## config.mk

```make
export PLATFORM = ihp-sg13g2
export DESIGN_NAME = hazard_ctrl
export DESIGN_NICKNAME = d
export VERILOG_FILES = /design/src/rtl/core_pkg.sv /design/src/rtl/hazard_scoreboard.sv /design/src/rtl/hazard_ctrl.sv
export SDC_FILE = /design/constraint.sdc
export NUM_CORES = 1
export LEC_CHECK = 0
export ABC_CLOCK_PERIOD_IN_PS = 1500
export BUFFER_PORTS_ARGS = -buffer_cell sg13g2_buf_2
export CAP_MARGIN = 5
export CORE_MARGIN = 20
export CORE_UTILIZATION = 49
export CTS_BUF_LIST = sg13g2_buf_16
export DETAILED_ROUTE_END_ITERATION = 16
export PLACE_DENSITY = 0.79
export REMOVE_ABC_BUFFERS = 1
export SLEW_MARGIN = 10
export SYNTH_ARGS = -nofsm -noshare
export SYNTH_HDL_FRONTEND = slang
export SYNTH_SLANG_ARGS = --single-unit
```

## constraint.sdc

```tcl
create_clock -name clk -period 1.5 [get_ports clk]
set_input_delay 0.3 -clock clk [delete_from_list [all_inputs] [get_ports clk]]
set_output_delay 0.3 -clock clk [all_outputs]
set_load 0.005 [all_outputs]
```

## src/rtl/core_pkg.sv

```systemverilog
// Shared core types and constants.
// Hazard FSM states and scoreboard default depth.
package core_pkg;

  localparam int SB_DEPTH = 4;

  typedef enum logic {
    ST_RUN   = 1'b0,
    ST_FENCE = 1'b1
  } hz_state_e;

endpackage

```

## src/rtl/hazard_scoreboard.sv

```systemverilog
// In-flight destination scoreboard.
// FIFO of {rd, we} with oldest/EX/free pointers and RAW compare.
module hazard_scoreboard
  import core_pkg::*;
#(
  parameter int DEPTH = SB_DEPTH,
  localparam int AW = $clog2(DEPTH),
  localparam int PW = AW + 1
) (
  input  logic          clk,
  input  logic          rst_i,
  input  logic          push_i,
  input  logic [4:0]    rd_i,
  input  logic          we_i,
  input  logic          ex_adv_i,
  input  logic          pop_i,
  input  logic          flush_i,
  input  logic [4:0]    rs1_i,
  input  logic [4:0]    rs2_i,
  input  logic          use_rs1_i,
  input  logic          use_rs2_i,
  output logic          hazard_o,
  output logic [PW-1:0] count_o,
  output logic [PW-1:0] count_nxt_o
);

  logic [PW-1:0]    rd_ptr_q, rd_ptr_d;
  logic [PW-1:0]    ex_ptr_q, ex_ptr_d;
  logic [PW-1:0]    wr_ptr_q, wr_ptr_d;
  logic [4:0]       rd_q [DEPTH];
  logic [4:0]       rd_d [DEPTH];
  logic [DEPTH-1:0] we_q, we_d;
  logic             pop_ok;

  assign count_o = wr_ptr_q - rd_ptr_q;
  assign pop_ok  = pop_i & (count_o != '0);

  // Pointer and entry next-state; flush keeps the branch and older.
  always_comb begin
    rd_ptr_d = rd_ptr_q + PW'(pop_ok);
    ex_ptr_d = ex_ptr_q + PW'(ex_adv_i);
    rd_d     = rd_q;
    we_d     = we_q;
    if (flush_i) begin
      wr_ptr_d = ex_ptr_q + PW'(1);
    end else begin
      wr_ptr_d = wr_ptr_q + PW'(push_i);
    end
    if (push_i && !flush_i) begin
      rd_d[wr_ptr_q[AW-1:0]] = rd_i;
      we_d[wr_ptr_q[AW-1:0]] = we_i & (rd_i != 5'd0);
    end
  end

  assign count_nxt_o = wr_ptr_d - rd_ptr_d;

  // RAW compare against registered entries only.
  always_comb begin
    logic [AW-1:0] off;
    logic          vld;
    hazard_o = 1'b0;
    for (int i = 0; i < DEPTH; i++) begin
      off = AW'(i) - rd_ptr_q[AW-1:0];
      vld = {1'b0, off} < count_o;
      if (vld && we_q[i] && (rd_q[i] != 5'd0) &&
          ((use_rs1_i && (rd_q[i] == rs1_i)) ||
           (use_rs2_i && (rd_q[i] == rs2_i)))) begin
        hazard_o = 1'b1;
      end
    end
  end

  // State update; reset drops every in-flight entry.
  always_ff @(posedge clk) begin
    if (rst_i) begin
      rd_ptr_q <= '0;
      ex_ptr_q <= '0;
      wr_ptr_q <= '0;
      we_q     <= '0;
      for (int i = 0; i < DEPTH; i++) rd_q[i] <= 5'd0;
    end else begin
      rd_ptr_q <= rd_ptr_d;
      ex_ptr_q <= ex_ptr_d;
      wr_ptr_q <= wr_ptr_d;
      we_q     <= we_d;
      for (int i = 0; i < DEPTH; i++) rd_q[i] <= rd_d[i];
    end
  end

endmodule

```

## src/rtl/hazard_ctrl.sv

```systemverilog
// Pipeline hazard controller.
// Stall on RAW/full/fence, flush and redirect on taken branch.
module hazard_ctrl
  import core_pkg::*;
#(
  parameter int DEPTH = SB_DEPTH,
  localparam int PW = $clog2(DEPTH) + 1
) (
  input  logic          clk,
  input  logic          rst_i,
  input  logic          id_valid_i,
  input  logic          id_ack_i,
  input  logic [4:0]    id_rd_i,
  input  logic [4:0]    id_rs1_i,
  input  logic [4:0]    id_rs2_i,
  input  logic          id_we_i,
  input  logic          id_use_rs1_i,
  input  logic          id_use_rs2_i,
  input  logic          id_fence_i,
  input  logic          ex_valid_i,
  input  logic          ex_branch_i,
  input  logic [31:0]   ex_result_i,
  input  logic          mem_ack_i,
  input  logic          wb_retire_i,
  output logic          stall_o,
  output logic          flush_o,
  output logic          pc_redirect_o,
  output logic [31:0]   pc_target_o,
  output logic [PW-1:0] inflight_o
);

  hz_state_e     state_q;
  logic          hazard;
  logic          full;
  logic          push;
  logic          ex_adv;
  logic [PW-1:0] count_nxt;

  assign ex_adv        = ex_valid_i & mem_ack_i;
  assign flush_o       = ex_adv & ex_branch_i;
  assign pc_redirect_o = flush_o;
  assign pc_target_o   = flush_o ? ex_result_i : 32'd0;
  assign push          = id_valid_i & id_ack_i & ~flush_o;

  hazard_scoreboard #(.DEPTH(DEPTH)) u_sb (
    .clk         (clk),
    .rst_i       (rst_i),
    .push_i      (push),
    .rd_i        (id_rd_i),
    .we_i        (id_we_i),
    .ex_adv_i    (ex_adv),
    .pop_i       (wb_retire_i),
    .flush_i     (flush_o),
    .rs1_i       (id_rs1_i),
    .rs2_i       (id_rs2_i),
    .use_rs1_i   (id_use_rs1_i),
    .use_rs2_i   (id_use_rs2_i),
    .hazard_o    (hazard),
    .count_o     (inflight_o),
    .count_nxt_o (count_nxt)
  );

  assign full = inflight_o == PW'(DEPTH);

  // Hold ID on RAW, full, draining fence, or fence with work in flight.
  always_comb begin
    stall_o = id_valid_i &
              (hazard | full | (state_q == ST_FENCE) |
               (id_fence_i & (inflight_o != '0)));
  end

  // Fence FSM; a flush kills the fence and returns to RUN.
  always_ff @(posedge clk) begin
    if (rst_i) begin
      state_q <= ST_RUN;
    end else if (flush_o) begin
      state_q <= ST_RUN;
    end else begin
      unique case (state_q)
        ST_RUN: begin
          if (id_valid_i && id_fence_i && (inflight_o != '0)) begin
            state_q <= ST_FENCE;
          end
        end
        ST_FENCE: begin
          if (count_nxt == '0) state_q <= ST_RUN;
        end
        default: state_q <= ST_RUN;
      endcase
    end
  end

endmodule

```

After elaboration in Yosys (flattened, before gate mapping)
Index checks and enable logic that the tools add are counted.
- input port bits: 59
- register bits after elaboration: 34
- output and inout bits: 38
- order comparisons: 8
- reductions and logical operators: 38
- multiplexer cells: 15
- bitwise logic cells: 14
- eq/ne operators: 9
- add/sub/neg operators: 10
- operators with widths (cell ; count):
    equality test 5 bit ; 8
    two-way mux 32 bit ; 1
    logical AND 1 bit ; 25
    nonzero test 5 bit ; 5
    bitwise mux 20 bit ; 1
    < comparator 2 x 3 -> 1 bit ; 4
    demux 5 bit (select 2 bit) ; 1
    adder 3 x 1 -> 3 bit ; 3
    AND 1 bit ; 8
    two-way mux 1 bit ; 7
    subtractor 3 bit ; 2
    two-way mux 5 bit ; 1
    bitwise mux 4 bit ; 1
    logical OR 1 bit ; 4
    subtractor 1 x 2 -> 2 bit, first input constant ; 2
    subtractor 2 bit, first input constant ; 2
    adder 3 x 1 -> 3 bit, second input constant ; 1
    equality test 3 bit, second input constant ; 1
    >= comparator 3 bit, second input constant ; 1
    logical NOT 3 bit ; 1
    < comparator 2 x 3 -> 1 bit, second input constant ; 1
    < comparator 3 x 1 -> 1 bit, second input constant ; 1
    two-way mux 3 bit ; 1
    inverter 2 -> 3 bit ; 1
    other kinds (8) ; 11

Longest topological paths before layout
Gate-level depths: netlist of run 1.
- depth in word-level cells: 13
- depth in mapped cells: 8
- gate-level depth less buffers: 7

Hierarchy
From an unflattened synthesis of run 1, not the netlist that was laid out.
- cell total of the unflattened synthesis: 324
- area, all modules: 4813.6 um2
- modules (own cells, without submodules) (module ; cells an instance ; sequential area each (um2) ; instances ; area an instance (um2)):
    hazard_scoreboard ; 269 ; 1616.6 ; 1 ; 4158.6
    hazard_ctrl ; 55 ; 49.0 ; 1 ; 655.0

Worst setup path before layout of run 1
No wires, ideal clock.
- path kind: input -> output
- start: input port mem_ack_i
- end: output port pc_target_o[12]
- data arrival time: 0.998 ns
- stages on the path: 6
- buffers on the path: 3
- path slack: 0.202 ns
- path through: nand3_1 -> buf_1 -> inv_8 -> buf_1 -> buf_1 -> and2_1
- cells in the longest elaborated chain, start to end: 3
- RTL lines (element ; RTL line ; text):
    start, declared ; hazard_ctrl.sv:23 ; input logic mem_ack_i,
    AND 1 bit ; hazard_ctrl.sv:39 ; assign ex_adv = ex_valid_i & mem_ack_i;
    AND 1 bit ; hazard_ctrl.sv:40 ; assign flush_o = ex_adv & ex_branch_i;
    two-way mux 32 bit ; hazard_ctrl.sv:42 ; assign pc_target_o = flush_o ? ex_result_i : 32'd0;
    end, declared ; hazard_ctrl.sv:28 ; output logic [31:0] pc_target_o,
No other way between the ends.

Worst setup path in the final report of run 1
- start: register u_sb.rd_ptr_q[2]
- end: output port stall_o
- cells in the longest elaborated chain, start to end: 13
- RTL lines (element ; RTL line ; text):
    start, declared ; hazard_scoreboard.sv:27 ; logic [PW-1:0] rd_ptr_q, rd_ptr_d;
    start signal, assigned ; hazard_scoreboard.sv:82 ; rd_ptr_q <= rd_ptr_d;
    subtractor 3 bit (*) ; hazard_scoreboard.sv:35 ; assign count_o = wr_ptr_q - rd_ptr_q;
    < comparator 2 x 3 -> 1 bit ; hazard_scoreboard.sv:64 ; vld = {1'b0, off} < count_o;
    logical AND 1 bit (3 in series) ; hazard_scoreboard.sv:65 ; if (vld && we_q[i] && (rd_q[i] != 5'd0) &&
    two-way mux 1 bit (4 in series) ; hazard_scoreboard.sv:65 ;
    OR 1 bit (2 in series) ; hazard_ctrl.sv:68 ; (hazard | full | (state_q == ST_FENCE) |
    OR 1 bit (*) ; hazard_ctrl.sv:68 ;
    AND 1 bit (*) ; hazard_ctrl.sv:67 ; stall_o = id_valid_i &
    end, declared ; hazard_ctrl.sv:25 ; output logic stall_o,
Every way passes the cells marked *; elsewhere a longest branch is shown, timed or not.

==> results of run 1 <==
-- critical path: stages (launching register included) --
cell and delay, ns:
dfrbpq_2 0.19, xnor2_1 0.09, buf_2 0.13, buf_1 0.10, and2_1 0.13, a221oi_1 0.10
nor4_2 0.16, a21oi_2 0.09, buf_2 0.09
-- worst max-delay path by stage --
stage,start,end,cells past startpoint
global route,u_sb.rd_ptr_q[2]$_SDFF_PP0_,stall_o,8
finish,u_sb.rd_ptr_q[2]$_SDFF_PP0_,stall_o,8
CTS,u_sb.rd_ptr_q[2]$_SDFF_PP0_,stall_o,6
floorplan,mem_ack_i,state_q$_SDFF_PP0_,7
global placement,id_rs1_i[4],stall_o,8
detailed placement,id_rs1_i[4],stall_o,8
-- registers in the layout, indices dropped and copies added, names as in the netlist --
register,flops
u_sb.rd_ptr_q,3
state_q,1
u_sb.wr_ptr_q,3
u_sb.rd_q,20
u_sb.we_q,4
u_sb.ex_ptr_q,3
-- placed cells by master (no fill, tap or decap), types with 4 or more instances in the layout --
cell	netlist	layout
xor2_1	39	39
a21oi_1	26	25
nor4_2	0	7
buf_16	0	9
mux2_1	6	6
nor2_1	15	15
nand2b_1	20	20
tiehi	1	34
a221oi_1	5	5
inv_1	8	13
dfrbpq_2	0	13
nor4_1	11	4
nand2_1	24	24
nor3_1	5	5
nor2b_1	7	6
buf_2	1	99
dfrbpq_1	34	21
buf_1	14	38
xnor2_1	18	18
nand3_1	15	15
and2_1	38	38
o21ai_1	19	19
or4_1	4	4
-- logic make-up (layout without fill, tap and decap cells) --
group / count (synthesis) / after routing / synth area share [%]
compound gates: 53 / 53 / 11.0
flops: 34 / 34 / 35.4
xor+xnor: 57 / 57 / 17.6
buf+inv: 28 / 164 / 5.29
other cells: 1 / 34 / 0.154
simple gates: 147 / 147 / 28.2
mux: 6 / 6 / 2.32
-- cell type report --
| cell class | count | area [µm²] |
|---|---|---|
| inverter | 9 | 63.5 |
| clock inverter | 6 | 32.7 |
| fill | 435 | 2680 |
| tie | 34 | 247 |
| sequential | 34 | 1690 |
| clock buffer | 9 | 408 |
| multi-input combinational | 263 | 2860 |
| timing repair buffer | 140 | 1230 |
-- layer usage --
metal / wire length (µm) / global-route usage, % / part of all wire [%] / vias up
Metal3: 5580 / 13.3 / 44 / 118
Metal1: - / - / - / 1418
Metal5: 0 / 0 / 0 / -
Metal4: 922 / 0.562 / 7.3 / 0
Metal2: 6050 / 20.6 / 48 / 1232
-- power groups by stage --
stage	registers [mW]	logic [mW]	clock network, mW
3_3_place_gp	1.33	0.439	0
4_1_cts	1.32	0.472	1.24
2_1_floorplan	1.33	0.246	0
5_1_grt	1.33	0.547	1.28
3_5_place_dp	1.33	0.452	0
6_report	1.33	0.506	1.23
-- repair_timing --
action | CTS | global route
endpoints found under the hold margin | 0 | 0
setup buffers | 7 | 7
hold buffers | 0 | 0
gates resized for setup | 9 | 17
cloned | 0 | 0
endpoints found under the setup margin | 1 | 1
pin swaps | 9 | 12
==> key figures, run 1 <==
Clock network
  – Reg clk slew, reported paths: 0.02 ns
  – Clock latency on the worst-skew pair: roughly 0.16 ns
  – CTS H-tree lvls: 3
  – Clock buffer depth: 2
  – Clock sink count: 34
  – Total CTS buffers: 9
  – CTS tree: built
  – Clock root buffer: buf_16

Yosys
  – Yosys synthesis warning count: 1
  – Synth top cells by count: 39 x xor2_1, 38 x and2_1, 34 x dfrbpq_1
  – Most frequent cell after synthesis: xor2_1
  – Synth top area share: 35.4%
  – Netlist Area Pre-Place: 4700 µm²
  – Area leader, netlist: dfrbpq_1
  – Synth Instances: 326
  – Syn avg cell area: 14.4 µm²
  – Post-synthesis register bit count: 34
  – Top FF cell, synth: dfrbpq_1
  – Largest cells by area after synthesis: dfrbpq_1 35%, xor2_1 12%, and2_1 7.3%
  – Yosys cell types: 30
  – Sequential area share after synthesis: 35.4%

STA
  – Fin worst setup slack: -0.0428 ns
  – Setup-failing EPs final: 1
  – RSZ-0062 raised after global routing: true
  – Final period utilization: 103%
  – Final Hold Viols: 0
  – Clock Skews: between 0.005 and 0.006 ns
  – Hold Slack: about 0.31 ns
  – Slew Viols, Final: 0
  – Max-fanout violation count: 0
  – Min cycle time layout: 1.54 ns
  – Slew headroom: 88.6%
  – Worst-Margin Slew: roughly 0.29 ns
  – Sum Neg Setup Slack: -0.0428 ns
  – Fmax: 0.648 GHz

Global routing
  – Initial antenna violation count: 0
  – GRT Util Overall: 8.39%
  – First-pass GRT wire length: between 15,000 and 20,000 µm
  – Pin count of the biggest net entering global routing: 9
  – Vias in the first global route: 2,720
  – GRT overflow: 0

Pwr
  – Power share of the combinational group: between 10% and 20%
  – Design Power: 3.07 mW
  – P_int: 2.42 mW
  – Worst vdd ir: 0.00856 V
  – Clock network fraction of total power: 40.2%
  – Seq pwr share: 43.3%
  – Power Density: 470 nW/µm²
  – Pleak: ~210 nW
  – Sw Share: 21.1%
  – P_sw: roughly 0.65 mW

Floorplan
  – Die Height: 138 µm
  – Row cnt: 25
  – Die area: 19,000 µm²
  – IO Count: just under 100
  – Initial Utilization: 51.1%
  – Die width: between 100 and 150 µm
  – Total core area: 9210 µm²
  – Tap cells: 0

Detailed routing
  – First-pass DRT Iterations: 4
  – DRC viols: 0
  – DR vias: around 2,800
  – Wirelength, routed: 12,600 µm
  – DR iter-0 viols: approximately 280
  – Routed Antenna Nets: 0
  – Vias per std cell: 5.59
  – Routed len/inst: 25.4 µm

Final layout
  – Area Overhead vs Synth: 38.9%
  – Nets@finish: 550
  – Fin cells: 495
  – Ant diodes: 0
  – Fin area: around 6500 µm²
  – Final Util: 70.9%
  – Fraction of layout cells with a size suffix above 1: 27.7%

Job
  – Number of max-cap violations: 0

Worst hold path
  – Hold EP: u_sb.we_q[2]$_SDFFE_PP0P_
  – Worst hold stages: 2
  – Hold path start: u_sb.we_q[2]$_SDFFE_PP0P_
  – Worst hold path type: register to register

Critical path
  – FF-to-FF path depth: 9
  – CP Launch Type: register
  – Crit path max fanout: 7
  – Crit path DAT: 1.24 ns
  – WS Path Type: register to output pin
  – Setup crit end kind: output pin
  – Critical R2R Launch: u_sb.rd_ptr_q[2]$_SDFF_PP0_
  – Worst R2R Setup Slack: 0.15 ns
  – Reg2reg end: state_q$_SDFF_PP0_
  – Worst path required time: 1.20 ns

Placement
  – Pre-CTS setup slack: -0.0118 ns
  – Detailed Place HPWL: 9610 µm
  – RePlAce Congestion: about 0.63
  – Placed Area: ~5900 µm²
  – Port bufs: 96
  – Placed instance count: between 400 and 500

Status
  – Failing checks: setup timing
  – Status: finished with violations
No activity file was read; power rests on OpenSTA's default activity.
==> run 2: changes to the inputs <==
--- a/config.mk
+++ b/config.mk
@@ -11,6 +11,7 @@
 export CORE_MARGIN = 20
 export CORE_UTILIZATION = 49
 export CTS_BUF_LIST = sg13g2_buf_16
+export CTS_CLUSTER_SIZE = 5
 export DETAILED_ROUTE_END_ITERATION = 16
 export PLACE_DENSITY = 0.79
 export REMOVE_ABC_BUFFERS = 1
==> constraint.sdc (replaced) <==
create_clock -name clk -period 1.5 [get_ports clk]
set_input_delay 0.225 -clock clk [delete_from_list [all_inputs] [get_ports clk]]
set_output_delay 0.225 -clock clk [all_outputs]
set_load 0.005 [all_outputs]
==> key figures, run 2 (synthesis gave the netlist of run 1 again) <==
STA
  – Fmax: 0.698 GHz
  – Clock Skews: 0.00216 ns
  – Max-fanout violation count: 0
  – Final period utilization: 95.5%
  – Setup-failing EPs final: 0
  – Worst-Margin Slew: ~0.3 ns
  – Final Hold Viols: 0
  – Slew Viols, Final: 0
  – Slew headroom: 88.0%
  – Min cycle time layout: around 1.4 ns
  – Hold Slack: roughly 0.24 ns

Detailed routing
  – DR iter-0 viols: 149
  – DR vias: about 2,600
  – Vias per std cell: 5.41
  – Routed len/inst: 24.4 µm
  – Routed Antenna Nets: 0
  – DRC viols: 0
  – Wirelength, routed: ~12,000 µm
  – First-pass DRT Iterations: 4

Final layout
  – Fraction of layout cells with a size suffix above 1: 24.5%
  – Ant diodes: 0
  – Commonest non-fill, non-tap cell in the layout: buf_2
  – Area Overhead vs Synth: 35.4%
  – Biggest register: u_sb.rd_q
  – Fillers: 463
  – Flip-flop and latch area: approximately 1700 µm²
  – Largest register FFs: 20
  – Most frequent cells in the layout: 99 x buf_2, 39 x xor2_1, 38 x and2_1
  – Multi-input logic area: between 2000 and 3000 µm²
  – Fin cells: 486
  – Nets@finish: 541
  – Largest regs: u_sb.rd_q x20, u_sb.we_q x4
  – Fin area: 6360 µm²

Pwr
  – Pleak: 218 nW
  – Worst vdd ir: between 0.004 and 0.005 V
  – Power Density: ~470 nW/µm²
  – Design Power: approximately 3.0 mW

Floorplan
  – IO Count: between 90 and 100
  – Tap cells: 0
  – Die area: 19,000 µm²
  – Initial Utilization: 51.1%
  – Row cnt: 25
  – Total core area: 9210 µm²
  – Die width: 138 µm
  – Die Height: 138 µm

Critical path
  – Worst path required time: around 1.3 ns
  – Crit path DAT: 1.21 ns
  – Setup crit end kind: output pin
  – WS Path Type: register to output pin
  – Crit path max fanout: 4
  – CP Launch Type: register

Global routing
  – First-pass GRT wire length: 17,800 µm
  – GRT overflow: 0
  – Vias in the first global route: around 2,600
  – Pin count of the biggest net entering global routing: 9
  – Initial antenna violation count: 0
  – GRT Util Overall: 8.35%

Clock network
  – Total CTS buffers: 9
  – Clock root buffer: buf_16
  – Clock sink count: 34
  – CTS tree: built
  – Reg clk slew, reported paths: about 0.02 ns
  – Clock latency on the worst-skew pair: 0.16 ns
  – Clock buffer depth: 2
  – CTS H-tree lvls: 3

Status
  – Status: complete, no violations

Worst hold path
  – Worst hold path type: input port to register

Placement
  – Placed instance count: approximately 460
  – Placed Area: 5830 µm²
  – Port bufs: 96
  – RePlAce Congestion: 0.633
  – Detailed Place HPWL: 9570 µm

Job
  – Number of max-cap violations: 0
==> run 2: changes by cell type in the layout (fill, tap and decap cells not counted), sizes merged <==
cell	change
buf	-9
==> run 2: repair_timing <==
| item | 4_1_cts | 5_1_grt |
|---|---|---|
| pin swaps | 1 | 6 |
| resized for setup | 1 | 9 |
| hold buffers | 0 | 0 |
| endpoints found under the setup margin | 1 | 2 |
| setup buffers | 1 | 6 |
==> run 2: power by group <==
group	internal, mW	total, mW	switching, mW
clock	0.881	1.20	0.319
sequential	1.29	1.32	0.0328
combinational	0.231	0.473	0.242
==> run 2: worst paths after layout <==
| kind | startpoint | to | depth (start not counted) | slack [ns] |
|---|---|---|---|---|
| hold reg to reg | u_sb.we_q[1]$_SDFFE_PP0P_ | u_sb.we_q[1]$_SDFFE_PP0P_ | 2 | 0.31 |
| hold / removal | rst_i | u_sb.wr_ptr_q[1]$_SDFF_PP0_ | 2 | 0.24 |
| setup / recovery | u_sb.rd_q[9]$_SDFFE_PP0P_ | stall_o | 7 | 0.07 |
| setup reg to reg | u_sb.wr_ptr_q[0]$_SDFF_PP0_ | state_q$_SDFF_PP0_ | 7 | 0.20 |
==> run 2: cell type report <==
type,instances,share of cell area [%]
multi-input cells,263,43.9
flip-flops and latches,34,26.3
tie cells,34,3.88
inverters,9,0.969
repair buffers,131,18.0
clock buffers,9,6.41
clock inverters,6,0.513
==> run 2: metrics by stage <==
stage / setup WS, ns / util [%] / setup TNS, ns
after floorplan: 0.137 / - / 0
after global placement: 0.149 / 63.3 / 0
after detailed placement: 0.124 / 63.3 / 0
after CTS: 0.00404 / 68.2 / 0
after global routing: -0.0226 / 69.1 / -0.0226
final: 0.0673 / 69.1 / 0
==> run 2: worst max-delay path: stages (launching register included) <==
cell      delay [ns]
dfrbpq_1        0.22
xor2_1          0.12
nor4_1          0.16
nand3_1         0.13
a221oi_1        0.16
nor4_1          0.08
a21oi_1         0.08
buf_2           0.09
==> run 2: routing by layer <==
| layer | routed length (µm) | global-route usage (%) |
|---|---|---|
| Metal2 | 6120 | 21.2 |
| Metal3 | 5330 | 13.1 |
| Metal4 | 387 | 0 |
| Metal5 | 2 | 0 |
==> run 3: changes to the inputs <==
--- a/config.mk
+++ b/config.mk
@@ -8,12 +8,15 @@
 export ABC_CLOCK_PERIOD_IN_PS = 1500
 export BUFFER_PORTS_ARGS = -buffer_cell sg13g2_buf_2
 export CAP_MARGIN = 5
+export CELL_PAD_IN_SITES_DETAIL_PLACEMENT = 2
+export CELL_PAD_IN_SITES_GLOBAL_PLACEMENT = 2
 export CORE_MARGIN = 20
-export CORE_UTILIZATION = 49
+export CORE_UTILIZATION = 32
 export CTS_BUF_LIST = sg13g2_buf_16
 export CTS_CLUSTER_SIZE = 5
 export DETAILED_ROUTE_END_ITERATION = 16
-export PLACE_DENSITY = 0.79
+export PLACE_DENSITY = 0.84
+export RECOVER_POWER = 100
 export REMOVE_ABC_BUFFERS = 1
 export SLEW_MARGIN = 10
 export SYNTH_ARGS = -nofsm -noshare
==> key figures, run 3 (synthesis gave the netlist of run 1 again) <==
Status
  – Status: complete, no violations

STA
  – Fin worst setup slack: 0.0424 ns
  – Final Hold Viols: 0
  – Setup-failing EPs final: 0
  – Slew headroom: roughly 87%
  – Max-fanout violation count: 0
  – Clock Skews: 0.00267 ns
  – Min cycle time layout: between 1 and 1.5 ns
  – Sum Neg Setup Slack: 0 ns
  – Final period utilization: 97.2%
  – Slew Viols, Final: 0
  – Worst-Margin Slew: 0.316 ns
  – Fmax: 0.686 GHz
  – RSZ-0062 raised after global routing: true

Critical path
  – Worst path required time: between 1 and 1.5 ns
  – Crit path max fanout: 4
  – Crit path DAT: 1.23 ns
  – CP Launch Type: register
  – Setup crit end kind: output pin
  – WS Path Type: register to output pin

Detailed routing
  – DR iter-0 viols: 154
  – Wirelength, routed: 15,500 µm
  – DR vias: 2,797
  – Routed Antenna Nets: 0
  – DRC viols: 0
  – Vias per std cell: 5.51
  – Routed len/inst: 30.5 µm
  – First-pass DRT Iterations: 4

Placement
  – Detailed Place HPWL: 12,000 µm
  – Port bufs: 96
  – Pre-CTS setup slack: 0.0765 ns
  – RePlAce Congestion: 0.624

Job
  – Number of max-cap violations: 0

Pwr
  – Power Density: approximately 470 nW/µm²
  – Pleak: 499 nW
  – Worst vdd ir: 0.0112 V

Clock network
  – Clock root buffer: buf_16
  – CTS H-tree lvls: 3
  – Reg clk slew, reported paths: 0.02 ns
  – Clock latency on the worst-skew pair: 0.16 ns
  – CTS tree: built
  – Total CTS buffers: 9
  – Clock buffer depth: 2
  – Clock sink count: 34

Worst hold path
  – Worst hold path type: input port to register

Global routing
  – Vias in the first global route: 3,016
  – First-pass GRT wire length: 22,400 µm
  – GRT Util Overall: 7.82%
  – Pin count of the biggest net entering global routing: 9
  – Initial antenna violation count: 0
  – GRT overflow: 0

Floorplan
  – Tap cells: 0
  – Initial Utilization: about 33%
  – Total core area: 14,200 µm²
  – Die width: ~160 µm
  – Die area: 26,000 µm²
  – Die Height: 161 µm
  – IO Count: between 90 and 100
  – Row cnt: 31

Final layout
  – Largest regs: u_sb.rd_q x20, u_sb.we_q x4
  – Largest register FFs: 20
  – Nets@finish: 563
  – Fraction of layout cells with a size suffix above 1: between 20 and 30%
  – Biggest register: u_sb.rd_q
  – Most frequent cells in the layout: 100 x buf_2, 52 x buf_1, 39 x xor2_1
  – Final Util: 46.7%
  – Area Overhead vs Synth: 40.8%
  – Commonest non-fill, non-tap cell in the layout: buf_2
  – Ant diodes: 0
-- run 3: cell count changes in the layout (fill, tap and decap cells not counted), sizes merged --
| cell | change |
|---|---|
| buf | +22 |
-- run 3: worst max-delay path: stages (launching register included) --
cell      delay [ns]
dfrbpq_1        0.23
xor2_1          0.14
nor4_2          0.15
nand3_1         0.13
a221oi_1        0.18
nor4_2          0.08
a21oi_1         0.08
buf_2           0.09
-- run 3: per-stage QoR --
stage	hold WS (ns)	total power [mW]	instances	area (µm²)
after floorplan	0.278	1.57	340	4750
after global placement	0.301	1.77	463	5830
after detailed placement	0.317	1.80	463	5830
after CTS	0.268	3.06	491	6370
after global routing	0.292	3.23	508	6620
final	0.290	3.11	508	6620
-- run 3: power breakdown --
group	total, mW	switching, mW	internal, mW
clock network	1.23	0.344	0.882
logic	0.552	0.290	0.262
registers	1.33	0.0360	1.29
total	3.11	0.670	2.44
-- run 3: layer usage --
layer   GRT usage [%]  vias to the layer above  wire (µm)
Metal5              0                        -          0
Metal4              0                        0         85
Metal3           12.8                       34       7040
Metal2           19.2                     1321       8390
Metal1              -                     1442          -
-- run 3: cell type report --
| type | count | area [µm²] |
|---|---|---|
| tie | 34 | 247 |
| fill | 961 | 7560 |
| sequential | 34 | 1690 |
| timing repair buffer | 153 | 1300 |
| clock buffer | 9 | 408 |
| inverter | 9 | 63.5 |
| clock inverter | 6 | 32.7 |
| multi-input combinational | 263 | 2870 |
-- run 3: timing repair --
item	in CTS	in global routing
cloned	0	0
pin swaps	5	14
gates resized for setup	3	27
endpoints found under the setup margin	1	3
setup buffers	13	18
hold buffers	0	0
-- run 3: worst paths after layout --
path | from | endpoint | slack [ns] | cells past startpoint
min reg2reg | u_sb.we_q[1]$_SDFFE_PP0P_ | u_sb.we_q[1]$_SDFFE_PP0P_ | 0.31 | 2
min | id_rd_i[4] | u_sb.rd_q[9]$_SDFFE_PP0P_ | 0.29 | 3
max reg2reg | u_sb.wr_ptr_q[0]$_SDFF_PP0_ | state_q$_SDFF_PP0_ | 0.09 | 8
max | u_sb.rd_q[11]$_SDFFE_PP0P_ | stall_o | 0.04 | 7
